$ cat config.mk
export PLATFORM = ihp-sg13g2
export DESIGN_NAME = pt5_lane_unpacker_flat
export DESIGN_NICKNAME = d
export VERILOG_FILES = /design/src/rtl/pt5_lane_unpacker_pkg.sv /design/src/rtl/pt5_lane_unpacker_if.sv /design/src/rtl/pt5_lane_unpacker_byte_decoder.sv /design/src/rtl/pt5_lane_unpacker.sv /design/src/flat_wrapper.sv
export SDC_FILE = /design/constraint.sdc
export NUM_CORES = 1
export LEC_CHECK = 0
export BUFFER_PORTS_ARGS = -buffer_cell sg13g2_buf_2
export CAP_MARGIN = 30
export CORE_ASPECT_RATIO = 1.4
export CORE_MARGIN = 22
export CORE_UTILIZATION = 47
export DETAILED_ROUTE_END_ITERATION = 10
export PLACE_DENSITY = 0.69
export SKIP_CTS_REPAIR_TIMING = 1
export SLEW_MARGIN = 20
export SYNTH_ARGS = -nofsm -noshare
export SYNTH_HDL_FRONTEND = slang
export SYNTH_SLANG_ARGS = --single-unit
$ cat constraint.sdc
create_clock -name clk -period 3.96 [get_ports clk]
set_clock_uncertainty 0.2 [all_clocks]
set_input_delay 0.792 -clock clk [delete_from_list [all_inputs] [get_ports clk]]
set_output_delay 0.792 -clock clk [all_outputs]
set_load 0.01 [all_outputs]
$ cat src/rtl/pt5_lane_unpacker_pkg.sv
// Shared types and constants for the PT-5 lane unpacker: trit codes,
// byte geometry and the frame sequencer states.
package pt5_pkg;

  localparam logic [1:0] TRIT_ZERO = 2'b00;
  localparam logic [1:0] TRIT_POS  = 2'b01;
  localparam logic [1:0] TRIT_NEG  = 2'b11;

  localparam int         TRITS_PER_BYTE = 5;
  localparam logic [7:0] PT5_MAX        = 8'd242;

  typedef enum logic [1:0] {
    IDLE = 2'd0,
    FILL = 2'd1,
    HOLD = 2'd2
  } state_e;

  // Base-3 digit (0,1,2) to signed trit code (-1,0,+1).
  function automatic logic [1:0] digit_to_trit(input logic [1:0] digit);
    case (digit)
      2'd0:    digit_to_trit = TRIT_NEG;
      2'd1:    digit_to_trit = TRIT_ZERO;
      2'd2:    digit_to_trit = TRIT_POS;
      default: digit_to_trit = TRIT_ZERO;
    endcase
  endfunction

endpackage

$ cat src/rtl/pt5_lane_unpacker_if.sv
// Byte-pair input stream and unpacked vector output stream of the unpacker.
interface pt5_lane_unpacker_if #(
  parameter int LANES       = 16,
  parameter int DEPTH_WIDTH = 16
);

  logic                   in_valid;
  logic                   in_ready;
  logic [7:0]             in_weight_byte;
  logic [7:0]             in_input_byte;
  logic                   out_valid;
  logic                   out_ready;
  logic [LANES*2-1:0]     bus_weights;
  logic [LANES*2-1:0]     bus_inputs;
  logic [DEPTH_WIDTH-1:0] out_depth;

  modport master (
    output in_valid, in_weight_byte, in_input_byte, out_ready,
    input  in_ready, out_valid, bus_weights, bus_inputs, out_depth
  );

  modport slave (
    input  in_valid, in_weight_byte, in_input_byte, out_ready,
    output in_ready, out_valid, bus_weights, bus_inputs, out_depth
  );

endinterface

$ cat src/rtl/pt5_lane_unpacker_byte_decoder.sv
// Combinational PT-5 byte decoder: five base-3 digits, LSD first, mapped to
// 2-bit trits; bytes above 242 decode to zeros and raise invalid_o.
module pt5_byte_decoder
  import pt5_pkg::*;
(
  input  logic [7:0]                  byte_i,
  output logic [2*TRITS_PER_BYTE-1:0] trits_o,
  output logic                        invalid_o
);

  logic [7:0] rem_s;
  logic [1:0] digit_s;

  // Repeated divide-by-3 peels off one digit per trit position.
  always_comb begin
    trits_o   = '0;
    rem_s     = byte_i;
    digit_s   = 2'd0;
    invalid_o = (byte_i > PT5_MAX);
    if (!invalid_o) begin
      for (int k = 0; k < TRITS_PER_BYTE; k++) begin
        digit_s          = 2'(rem_s % 8'd3);
        trits_o[k*2 +: 2] = digit_to_trit(digit_s);
        rem_s            = rem_s / 8'd3;
      end
    end else begin
      trits_o = '0;
    end
  end

endmodule

$ cat src/rtl/pt5_lane_unpacker.sv
// PT-5 lane unpacker: gathers bpv byte pairs per vector into LANES-wide trit
// staging, then holds the vector until accepted, for depth_total vectors.
module pt5_lane_unpacker
  import pt5_pkg::*;
#(
  parameter int LANES       = 16,
  parameter int DEPTH_WIDTH = 16
) (
  input  logic                   clk,
  input  logic                   reset,
  input  logic                   start,
  input  logic [DEPTH_WIDTH-1:0] depth_total,
  input  logic [15:0]            lane_count,
  output logic                   busy,
  output logic                   done,
  output logic                   decode_err,
  pt5_lane_unpacker_if.slave     bus
);

  localparam int          BPV_MAX = (LANES + TRITS_PER_BYTE - 1) / TRITS_PER_BYTE;
  localparam int          BIDX_W  = (BPV_MAX > 1) ? $clog2(BPV_MAX) : 1;
  localparam logic [15:0] LANES16 = 16'(LANES);

  state_e                 state_q, state_d;
  logic [DEPTH_WIDTH-1:0] depth_q, depth_d;
  logic [DEPTH_WIDTH-1:0] depth_total_q, depth_total_d;
  logic [15:0]            eff_lanes_q, eff_lanes_d;
  logic [BIDX_W-1:0]      bpv_m1_q, bpv_m1_d;
  logic [BIDX_W-1:0]      byte_idx_q, byte_idx_d;
  logic [LANES*2-1:0]     wts_q, wts_d;
  logic [LANES*2-1:0]     ins_q, ins_d;
  logic                   done_q, done_d;
  logic                   err_q, err_d;

  logic [15:0]                 eff_lanes_s;
  logic [BIDX_W-1:0]           bpv_m1_s;
  logic [2*TRITS_PER_BYTE-1:0] w_trits_s, i_trits_s;
  logic                        w_inv_s, i_inv_s;

  pt5_byte_decoder u_dec_weight (
    .byte_i    (bus.in_weight_byte),
    .trits_o   (w_trits_s),
    .invalid_o (w_inv_s)
  );

  pt5_byte_decoder u_dec_input (
    .byte_i    (bus.in_input_byte),
    .trits_o   (i_trits_s),
    .invalid_o (i_inv_s)
  );

  // Effective lane count and (bytes per vector - 1) derived from lane_count.
  always_comb begin
    if (lane_count == 16'd0 || lane_count > LANES16) begin
      eff_lanes_s = LANES16;
    end else begin
      eff_lanes_s = lane_count;
    end
    bpv_m1_s = BIDX_W'((eff_lanes_s - 16'd1) / 16'(TRITS_PER_BYTE));
  end

  // Frame sequencer next-state and staging updates.
  always_comb begin
    state_d       = state_q;
    depth_d       = depth_q;
    depth_total_d = depth_total_q;
    eff_lanes_d   = eff_lanes_q;
    bpv_m1_d      = bpv_m1_q;
    byte_idx_d    = byte_idx_q;
    wts_d         = wts_q;
    ins_d         = ins_q;
    done_d        = 1'b0;
    err_d         = err_q;

    case (state_q)
      IDLE: begin
        if (start) begin
          err_d         = 1'b0;
          depth_d       = '0;
          byte_idx_d    = '0;
          depth_total_d = depth_total;
          eff_lanes_d   = eff_lanes_s;
          bpv_m1_d      = bpv_m1_s;
          if (depth_total != '0) begin
            state_d = FILL;
          end else begin
            done_d = 1'b1;
          end
        end else begin
          state_d = IDLE;
        end
      end

      FILL: begin
        if (bus.in_valid) begin
          // First byte of a vector starts from clean staging so stale lanes never leak.
          if (byte_idx_q == '0) begin
            wts_d = '0;
            ins_d = '0;
          end else begin
            wts_d = wts_q;
            ins_d = ins_q;
          end
          for (int l = 0; l < LANES; l++) begin
            if (byte_idx_q == BIDX_W'(l / TRITS_PER_BYTE) && 16'(l) < eff_lanes_q) begin
              wts_d[l*2 +: 2] = w_trits_s[(l % TRITS_PER_BYTE)*2 +: 2];
              ins_d[l*2 +: 2] = i_trits_s[(l % TRITS_PER_BYTE)*2 +: 2];
            end else begin
              wts_d[l*2 +: 2] = wts_d[l*2 +: 2];
              ins_d[l*2 +: 2] = ins_d[l*2 +: 2];
            end
          end
          err_d = err_q | w_inv_s | i_inv_s;
          if (byte_idx_q == bpv_m1_q) begin
            state_d = HOLD;
          end else begin
            byte_idx_d = byte_idx_q + BIDX_W'(1);
          end
        end else begin
          state_d = FILL;
        end
      end

      HOLD: begin
        if (bus.out_ready) begin
          byte_idx_d = '0;
          if (depth_q == depth_total_q - DEPTH_WIDTH'(1)) begin
            state_d = IDLE;
            done_d  = 1'b1;
          end else begin
            depth_d = depth_q + DEPTH_WIDTH'(1);
            state_d = FILL;
          end
        end else begin
          state_d = HOLD;
        end
      end

      default: begin
        state_d = IDLE;
      end
    endcase
  end

  // State and staging registers with synchronous active-low reset.
  always_ff @(posedge clk) begin
    if (!reset) begin
      state_q       <= IDLE;
      depth_q       <= '0;
      depth_total_q <= '0;
      eff_lanes_q   <= '0;
      bpv_m1_q      <= '0;
      byte_idx_q    <= '0;
      wts_q         <= '0;
      ins_q         <= '0;
      done_q        <= 1'b0;
      err_q         <= 1'b0;
    end else begin
      state_q       <= state_d;
      depth_q       <= depth_d;
      depth_total_q <= depth_total_d;
      eff_lanes_q   <= eff_lanes_d;
      bpv_m1_q      <= bpv_m1_d;
      byte_idx_q    <= byte_idx_d;
      wts_q         <= wts_d;
      ins_q         <= ins_d;
      done_q        <= done_d;
      err_q         <= err_d;
    end
  end

  assign bus.in_ready    = (state_q == FILL);
  assign bus.out_valid   = (state_q == HOLD);
  assign bus.bus_weights = wts_q;
  assign bus.bus_inputs  = ins_q;
  assign bus.out_depth   = depth_q;
  assign busy            = (state_q != IDLE);
  assign done            = done_q;
  assign decode_err      = err_q;

endmodule

$ cat src/flat_wrapper.sv
// flat-port wrapper written by rule: the top's interface ports become plain ports
module pt5_lane_unpacker_flat import pt5_pkg::*;
#(
  parameter int LANES       = 16,
  parameter int DEPTH_WIDTH = 16
)
  (clk, reset, start, depth_total, lane_count, busy, done, decode_err, bus_in_valid, bus_in_weight_byte, bus_in_input_byte, bus_out_ready, bus_in_ready, bus_out_valid, bus_bus_weights, bus_bus_inputs, bus_out_depth);
  pt5_lane_unpacker_if #(.LANES(LANES), .DEPTH_WIDTH(DEPTH_WIDTH)) bus_i ();
  input  logic clk;
  input  logic reset;
  input  logic start;
  input  logic [DEPTH_WIDTH-1:0] depth_total;
  input  logic [15:0] lane_count;
  output logic busy;
  output logic done;
  output logic decode_err;
  input wire logic [$bits(bus_i.in_valid)-1:0] bus_in_valid;
  input wire logic [$bits(bus_i.in_weight_byte)-1:0] bus_in_weight_byte;
  input wire logic [$bits(bus_i.in_input_byte)-1:0] bus_in_input_byte;
  input wire logic [$bits(bus_i.out_ready)-1:0] bus_out_ready;
  output wire logic [$bits(bus_i.in_ready)-1:0] bus_in_ready;
  output wire logic [$bits(bus_i.out_valid)-1:0] bus_out_valid;
  output wire logic [$bits(bus_i.bus_weights)-1:0] bus_bus_weights;
  output wire logic [$bits(bus_i.bus_inputs)-1:0] bus_bus_inputs;
  output wire logic [$bits(bus_i.out_depth)-1:0] bus_out_depth;
  assign bus_i.in_valid = bus_in_valid;
  assign bus_i.in_weight_byte = bus_in_weight_byte;
  assign bus_i.in_input_byte = bus_in_input_byte;
  assign bus_i.out_ready = bus_out_ready;
  assign bus_in_ready = bus_i.in_ready;
  assign bus_out_valid = bus_i.out_valid;
  assign bus_bus_weights = bus_i.bus_weights;
  assign bus_bus_inputs = bus_i.bus_inputs;
  assign bus_out_depth = bus_i.out_depth;
  pt5_lane_unpacker #(.LANES(LANES), .DEPTH_WIDTH(DEPTH_WIDTH)) u_core (.clk(clk), .reset(reset), .start(start), .depth_total(depth_total), .lane_count(lane_count), .busy(busy), .done(done), .decode_err(decode_err), .bus(bus_i));
endmodule
==> After elaboration in Yosys (flattened, before gate mapping) <==
Cells that the tools add are included.
{ "totals": {"ff_bits": 120, "latch_bits": 0, "ram_bits": 0, "romBits": 0, "input_bits": 53, "output_inout_bits": 85, "word_cells": 250, "memories": 0} }
{ "classes": {"add_sub_neg": 4, "multipliers": 0, "div_mod_pow": 19, "n_lt_le_gt_ge": 19, "n_eq_ne": 24, "shifts": 0, "n_mux": 70, "bitwise_logic": 2, "n_reduce_logical": 72} }
{ "ops": {"columns": ["operator", "n"], "rows": [
  ["$lt 4x16->1 const A", 8],
  ["$mux 2", 41],
  ["$mod 8x2->8 const B", 10],
  ["$div 8x2->8 const B", 8],
  ["$lt 3x16->1 const A", 4],
  ["$mux 16", 4],
  ["$reduce_and 3->1", 17],
  ["$pmux 2 s2", 10],
  ["$reduce_bool 2->1", 19],
  ["$lt 1x16->1 const A", 2],
  ["$lt 2x16->1 const A", 2],
  ["$mux 32", 1],
  ["$pmux 16 s2", 1],
  ["$sub 16x1->16 const B", 2],
  ["$eq 2x2->1 const B", 13],
  ["$logic_not 2->1", 12],
  ["$mux 10", 2],
  ["$add 16x1->16 const B", 1],
  ["$div 16x3->16 const B", 1],
  ["$eq 16x16->1", 1],
  ["$gt 16x5->1 const B", 1],
  ["$gt 8x8->1 const B", 2],
  ["$logic_and 1x1->1", 16],
  ["$logic_not 16->1", 1],
  ["15 further kinds", 31]
]} }

==> Depth between registers and ports, before layout <==
Gate-level depths: netlist of the first run.
{ "depth": {"depth_word": 9, "depth_mapped": 15, "depth_no_buf": 10} }

==> Hierarchy <==
From an unflattened synthesis of the first run, not the netlist that was laid out.
{ "hier_totals": {"cells_unflattened": 1144, "area_unflattened_um2": 15541.9} }
{ "modules_own_cells": {"columns": ["module", "instances", "cells_per_inst", "area_each_um2", "seq_area_each_um2"], "rows": [
  ["pt5_lane_unpacker", 1, 677, 10855.9, 5339.8],
  ["pt5_byte_decoder at u_core.u_dec_weight", 1, 247, 2481.7, 0.0],
  ["pt5_byte_decoder at u_core.u_dec_input", 1, 220, 2204.3, 0.0]
]} }

==> Worst setup path after synthesis of the first run <==
OpenSTA, ideal clock, no wires.
{ "synth_path": {"kind": "input-to-reg", "start": "in bus_in_weight_byte[5]", "end": "reg u_core.wts_q[17], in the netlist u_core.bus.bus_weights[17]", "setup_ns": 0.128, "arrival_time_ns": 2.259, "required_time_ns": 3.632, "path_slack_ns": 1.373, "path_stages": 14, "n_path_buf": 4, "cell_sequence": "buf_8 buf_4 nor3_1 a21oi_1 o21ai_1 a221oi_1 buf_2 and2_1 buf_1 a22oi_1 a21o_1 a22oi_1 mux2_1 o21ai_1"} }
{ "synth_between": {"elab_chain_len": 8, "word_cells_on_any_way": 10, "cone_classes": "div (4); order compare (1); eq/ne (1); mux (3); reduce/logical (1)"} }
{ "synth_rtl": {"columns": ["element", "line_no", "source"], "rows": [
  ["start, declared", "flat_wrapper.sv:18", "input wire logic [$bits(bus_i.in_weight_byte)-1:0] bus_in_weight_byte;"],
  ["$div 8x2->8 (3 in series)", "pt5_lane_unpacker_byte_decoder.sv:24", "rem_s = rem_s / 8'd3;"],
  ["$mod 8x2->8", "pt5_lane_unpacker_byte_decoder.sv:22", "digit_s = 2'(rem_s % 8'd3);"],
  ["$eq 2x2->1 or $logic_not 2->1 (tied branches)", "pt5_lane_unpacker_pkg.sv:20", "case (digit)"],
  ["$pmux 2 s2", "pt5_lane_unpacker_pkg.sv:20", null],
  ["$mux 10 (*)", "pt5_lane_unpacker_byte_decoder.sv:20", "if (!invalid_o) begin"],
  ["$mux 2 (*)", "pt5_lane_unpacker.sv:105", "if (byte_idx_q == BIDX_W'(l / TRITS_PER_BYTE) && 16'(l) < eff_lanes_q) begin"],
  ["end signal, assigned", "pt5_lane_unpacker.sv:165", "wts_q <= wts_d;"],
  ["end, declared", "pt5_lane_unpacker.sv:30", "logic [LANES*2-1:0] wts_q, wts_d;"]
]} }
Every way passes the cells marked *; elsewhere a longest branch is shown, timed or not.
A chain may end at the register's enable or synchronous reset.

==> Final worst setup path of the first run <==
{ "layout_path": {"start": "in bus_in_weight_byte[7]", "end": "reg u_core.wts_q[17], in the netlist u_core.bus.bus_weights[17]"} }
Same word-level chain as after synthesis.

==> results.cfg, run 1 <==
[outcome]
status = finished, violations left
violations = fanout limit

[power_and_ir_drop]
ir_worst_vdd_uv = 2156
power_density_nw_per_um2 = 173.6
p_leak_nw = 894.0

[yosys]
syn_area_per_cell_um2 = 13.76
ys_types = 34
postSynthCellCount = 1032
yosys_warnings = 1
synth-seq-cells = 109
synthFlopType = dfrbpq_1
syn_area_um2 = 14200
yosysSeqAreaShare_pct = 37.60

[worst_hold_path]
holdPathEnd = u_core.bus.bus_inputs[8]
worstHoldStart = u_core.bus.bus_inputs[8]
hold_class = flop to flop
whs_path_depth = 2

[routing]
num_vias = 7899
wl_metal2_um = 19210
drt-initial-drc-count = 581
dr_wl_metal3_um = 12200
wirelength_um = 33040
ant_nets = 0
drcViolationCount = 0
avgViaCountPerCell = 6.249
wl_metal4_um = 1624
drt_pass1_iterations = 7
post_drt_wl_per_cell_um = 26.14

[finish]
drive_above_1_share_pct = 13.05
nNetsFinal = 1316
finalNonFillerCells = 1264
fin_area_um2 = 16560
fillers = 1795
diodes = 0
area_growth_pct = 16.61
final_common_cell = buf_2
final_cell_mix = buf_2 (137), o21ai_1 (113), nand2_1 (112)

[timing]
final-setup-viol-count = 0
max_freq_mhz = 333.1
final.setup.tns_ns = 0
tightest_slew_ns = 0.5118
rsz0062_at_grt = false
period_needed_ns = 3.002
setup_ws_ns = 0.9576
hold_ws_ns = 0.08466
maxSlewHeadroom_pct = 79.59
fin_crit_sh_pct = 75.82
finalHoldViolCount = 0
slew_viol_final = 0
drv_fanout = 1

[grt]
grt_pass1_vias = 7371
track_usage_pct = 9.175
antenna_found_initial = 0
grt_pass1_wl_um = 50100
grt.overflow.total = 0
grt_max_degree = 17

[job]
cap_violations = 0

[setup_path]
cp_max_fo = 8
path_cells = buf_2 -> buf_1 -> buf_1 -> nor3_1 -> a21oi_1 -> o21ai_1 -> a221oi_1 -> buf_1 -> o21ai_1 -> a21oi_2 -> nor2_1 -> a22oi_1 -> mux2_1 -> o21ai_1
r2r-end = u_core.bus.out_depth[13]
crit_required_ns = 3.93
end_kind = flop
slowest_stage = mux2_1
arrival_ns = 2.97
critical_path_class = input port to flop
setup.worst_path.start_class = input port
max_stage_delay_ns = 0.25
reg2regPathDepth = 11
r2r-start = u_core.depth_total_q[1]
r2r_slack_ns = 1.35

[clocking]
clk_pin_slew_ns = 0.03
cts_sinks = 109
numCtsBuffers = 17
cts_tree = done
clockRootBuffer = buf_8
clockBufferDepth = 2
htreeDepth = 4
clock_latency_ns = 0.30

[die]
die_w_um = 190.9
start_util_pct = 47.52
num_rows = 54
tap_cells = 0
ios = 138
fp.dieH_um = 249.7
core-area_um2 = 29880
die_area_um2 = 47670

[place]
dpl_cell_area_um2 = 15790
hpwlAfterDp_um = 27210
place_congestion = 0.5294
numPlacedInstances = 1244
port_buffers = 137
post-place-ws_ns = 0.7052
-- logic make-up after synthesis --
kind of cell | count (synthesis) | synth area share, %
AND/OR/NAND/NOR | 465 | 29.05
AO/OA/AOI/OAI | 258 | 18.01
buffers and inverters | 131 | 7.641
flip-flops | 109 | 37.60
XOR/XNOR | 41 | 4.191
multiplexers | 27 | 3.450
other | 1 | 0.05111
-- power breakdown --
| part | total [mW] | internal (mW) | switching (mW) |
|---|---|---|---|
| registers | 1.53 | 1.52 | 0.0150 |
| clock network | 0.922 | 0.607 | 0.314 |
| logic | 0.421 | 0.153 | 0.268 |
| total | 2.87 | 2.28 | 0.597 |
-- routing by layer --
layer,track usage (%),vias up,share of wire (%)
Metal5,0,-,0.021
Metal4,0.2638,3,4.9
Metal3,11.85,270,37
Metal2,26.35,3604,58
Metal1,-,4022,-
-- layout make-up --
class / count / area, um2 / share of cell area, %
multi-input combinational: 791 / 7769 / 46.92
sequential: 109 / 5340 / 32.25
timing repair buffer: 202 / 1715 / 10.35
tie: 109 / 791.1 / 4.777
clock buffer: 17 / 749.3 / 4.525
inverter: 33 / 179.6 / 1.085
clock inverter: 3 / 16.33 / 0.09861
-- critical path: cells and delay by family --
| kind | cells | cell delay [ns] |
|---|---|---|
| AO/OA/AOI/OAI | 7 | 1.07 |
| buffers and inverters | 4 | 0.67 |
| AND/OR/NAND/NOR | 2 | 0.19 |
| multiplexers | 1 | 0.25 |
-- state kept, by name, summed over array words and instances, names as in the netlist --
signal / cells
u_core.eff_lanes_q: 5
u_core.decode_err: 1
u_core.bus.bus_weights: 32
u_core.bus.out_depth: 16
u_core.depth_total_q: 16
u_core.state_q: 2
u_core.done: 1
u_core.byte_idx_q: 2
u_core.bus.bus_inputs: 32
u_core.bpv_m1_q: 2
-- through the flow --
| step | total power [mW] | util [%] |
|---|---|---|
| final | 2.874 | 55.42 |
| after global placement | 1.954 | 52.85 |
| after detailed placement | 1.958 | 52.85 |
| after global routing | 2.977 | 55.42 |
| after floorplan | 1.863 | - |
| after CTS | 2.885 | 55.42 |
-- worst max path at each step --
stage	from	end	slack, ns	depth (start not counted)
final	bus_in_weight_byte[7]	u_core.bus.bus_weights[17]	0.96	14
after global routing	bus_in_input_byte[5]	u_core.bus.bus_inputs[18]	0.68	12
after CTS	bus_in_input_byte[5]	u_core.bus.bus_inputs[18]	1.00	13
after detailed placement	bus_in_input_byte[5]	u_core.bus.bus_inputs[18]	0.71	13
after global placement	bus_in_weight_byte[7]	u_core.bus.bus_weights[17]	0.72	14
after floorplan	bus_in_weight_byte[5]	u_core.bus.bus_weights[17]	1.37	14
-- Yosys cell counts (20+ instances only) --
cell type    n  area, um2
a21o_1      25      317.5
a21oi_1     82      743.9
a22oi_1     22      238.7
and2_1      33      299.4
buf_1       64      464.5
dfrbpq_1   109       5340
inv_1       33      179.6
mux2_1      27      489.9
nand2_1    112      812.9
nand2b_1    30      272.2
nand3_1     66      598.8
nand4_1     20      217.7
nor2_1      82      595.1
nor2b_1     21      190.5
nor3_1      25      226.8
nor4_1      25      272.2
o21ai_1    113       1025
xor2_1      22      319.3
Note: power is estimated with default switching activity, not from simulation.
==> inputs of run 2 (changes only) <==
Clock period 3.96 ns to 2.9 ns, I/O delays scaled along.
==> results.cfg, run 2 (synthesized netlist as in run 1, its figures left out) <==
[finish]
diodes = 0
final_cell_mix = buf_2 (143), o21ai_1 (113), nand2_1 (112)
area_growth_pct = 17.81
final_common_cell = buf_2
nNetsFinal = 1337
drive_above_1_share_pct = 13.39

[timing]
hold_ws_ns = 0.08691
final-setup-viol-count = 0
finalHoldViolCount = 0
final.setup.tns_ns = 0
slew_viol_final = 0
tightest_slew_ns = 0.5074
rsz0062_at_grt = false
max_freq_mhz = 392.5
period_needed_ns = 2.548
fin_crit_sh_pct = 87.85
drv_fanout = 1
maxSlewHeadroom_pct = 79.77

[die]
die_area_um2 = 47670
tap_cells = 0
fp.dieH_um = 249.7
num_rows = 54
start_util_pct = 47.52
core-area_um2 = 29880
ios = 138
die_w_um = 190.9

[setup_path]
cp-startpoint = bus_in_weight_byte[4]
crit_required_ns = 2.86
crit_top_cell = o21ai_1
slowest_stage = a221oi_1
crit_buf_inv = 2
end_kind = flop
critPathTopFamily = compound AO/OA/AOI/OAI gates
r2r-start = u_core.depth_total_q[1]
cp_max_fo = 7
max_stage_delay_ns = 0.36
path_cells = buf_2 -> buf_1 -> nor2b_1 -> a22oi_1 -> o21ai_1 -> a221oi_1 -> o21ai_1 -> a21oi_2 -> nor2_1 -> a22oi_1 -> mux2_1 -> o21ai_1
critical_path_class = input port to flop
setup.worst_path.start_class = input port
arrival_ns = 2.51

[job]
cap_violations = 0

[routing]
wl_metal4_um = 1502
num_vias = 7929
drcViolationCount = 0
wl_metal2_um = 19280
wirelength_um = 32850
avgViaCountPerCell = 6.170
ant_nets = 0
dr_wl_metal3_um = 12060
drt-initial-drc-count = 569
post_drt_wl_per_cell_um = 25.56
drt_pass1_iterations = 6

[power_and_ir_drop]
power_density_nw_per_um2 = 235.4
ir_worst_vdd_uv = 10230
p_leak_nw = 892.7

[clocking]
clockBufferDepth = 2
cts_tree = done
cts_sinks = 109
clock_latency_ns = 0.30
clk_pin_slew_ns = 0.03
numCtsBuffers = 17
htreeDepth = 4
clockRootBuffer = buf_8

[outcome]
violations = fanout limit
status = finished, violations left

[worst_hold_path]
worstHoldStart = u_core.bus.bus_inputs[8]
hold_class = flop to flop

[grt]
grt_pass1_vias = 7598
grt_pass1_wl_um = 50640
grt_max_degree = 17
track_usage_pct = 9.204
antenna_found_initial = 0
grt.overflow.total = 0

[place]
place_congestion = 0.5448
port_buffers = 137
hpwlAfterDp_um = 27320
==> run 2: cell types whose count changed in the layout (fill, tap and decap cells not counted), sizes merged <==
cell | previous run | this run
buf | 219 | 240
==> run 2: final timing paths <==
| kind | to | slack, ns | cells past startpoint |
|---|---|---|---|
| worst max-delay path | u_core.bus.bus_weights[7] | 0.35 | 12 |
| worst min-delay path | u_core.bus.bus_inputs[8] | 0.09 | 2 |
| worst max register to register | u_core.bus.out_depth[15] | 0.47 | 11 |
| worst min register to register | u_core.bus.bus_inputs[8] | 0.09 | 2 |
==> run 2: through the flow <==
step	instance area [um2]	util [%]	cells	setup WS, ns	total power, mW
floorplan	14990	-	1140	0.5250	2.544
global placement	15960	53.42	1265	0.1674	2.674
detailed placement	15960	53.42	1265	0.09288	2.681
CTS	16730	55.99	1285	0.3935	3.951
global route	16730	55.99	1285	0.1397	4.079
finish	16730	55.99	1285	0.3523	3.939
==> run 2: worst reg2reg max path, stage delays in order (launching register included) <==
cell and delay (ns):
dfrbpq_1 0.21, or4_1 0.31, nor4_2 0.36, a21oi_1 0.14, o21ai_1 0.17, a22oi_1 0.14, a21oi_2 0.11, nor2b_2 0.19
buf_4 0.16, nand4_1 0.13, xor2_1 0.13, nor2_1 0.06
==> run 2: final cells by class <==
cell class / count / area (um2)
clock buffer: 17 / 749.3
clock inverter: 3 / 16.33
fill: 1746 / 13150
inverter: 33 / 179.6
multi-input combinational: 791 / 7769
sequential: 109 / 5340
tie: 109 / 791.1
timing repair buffer: 223 / 1885
==> run 2: power breakdown <==
group / switching, mW / internal (mW) / total (mW)
clock: 0.438 / 0.829 / 1.27
sequential: 0.0209 / 2.07 / 2.09
combinational: 0.364 / 0.217 / 0.581
==> run 2: per-layer routing <==
| layer | share of wire, % | GRT usage (%) |
|---|---|---|
| Metal5 | 0 | 0 |
| Metal4 | 4.6 | 0.1131 |
| Metal3 | 37 | 11.77 |
| Metal2 | 59 | 26.74 |
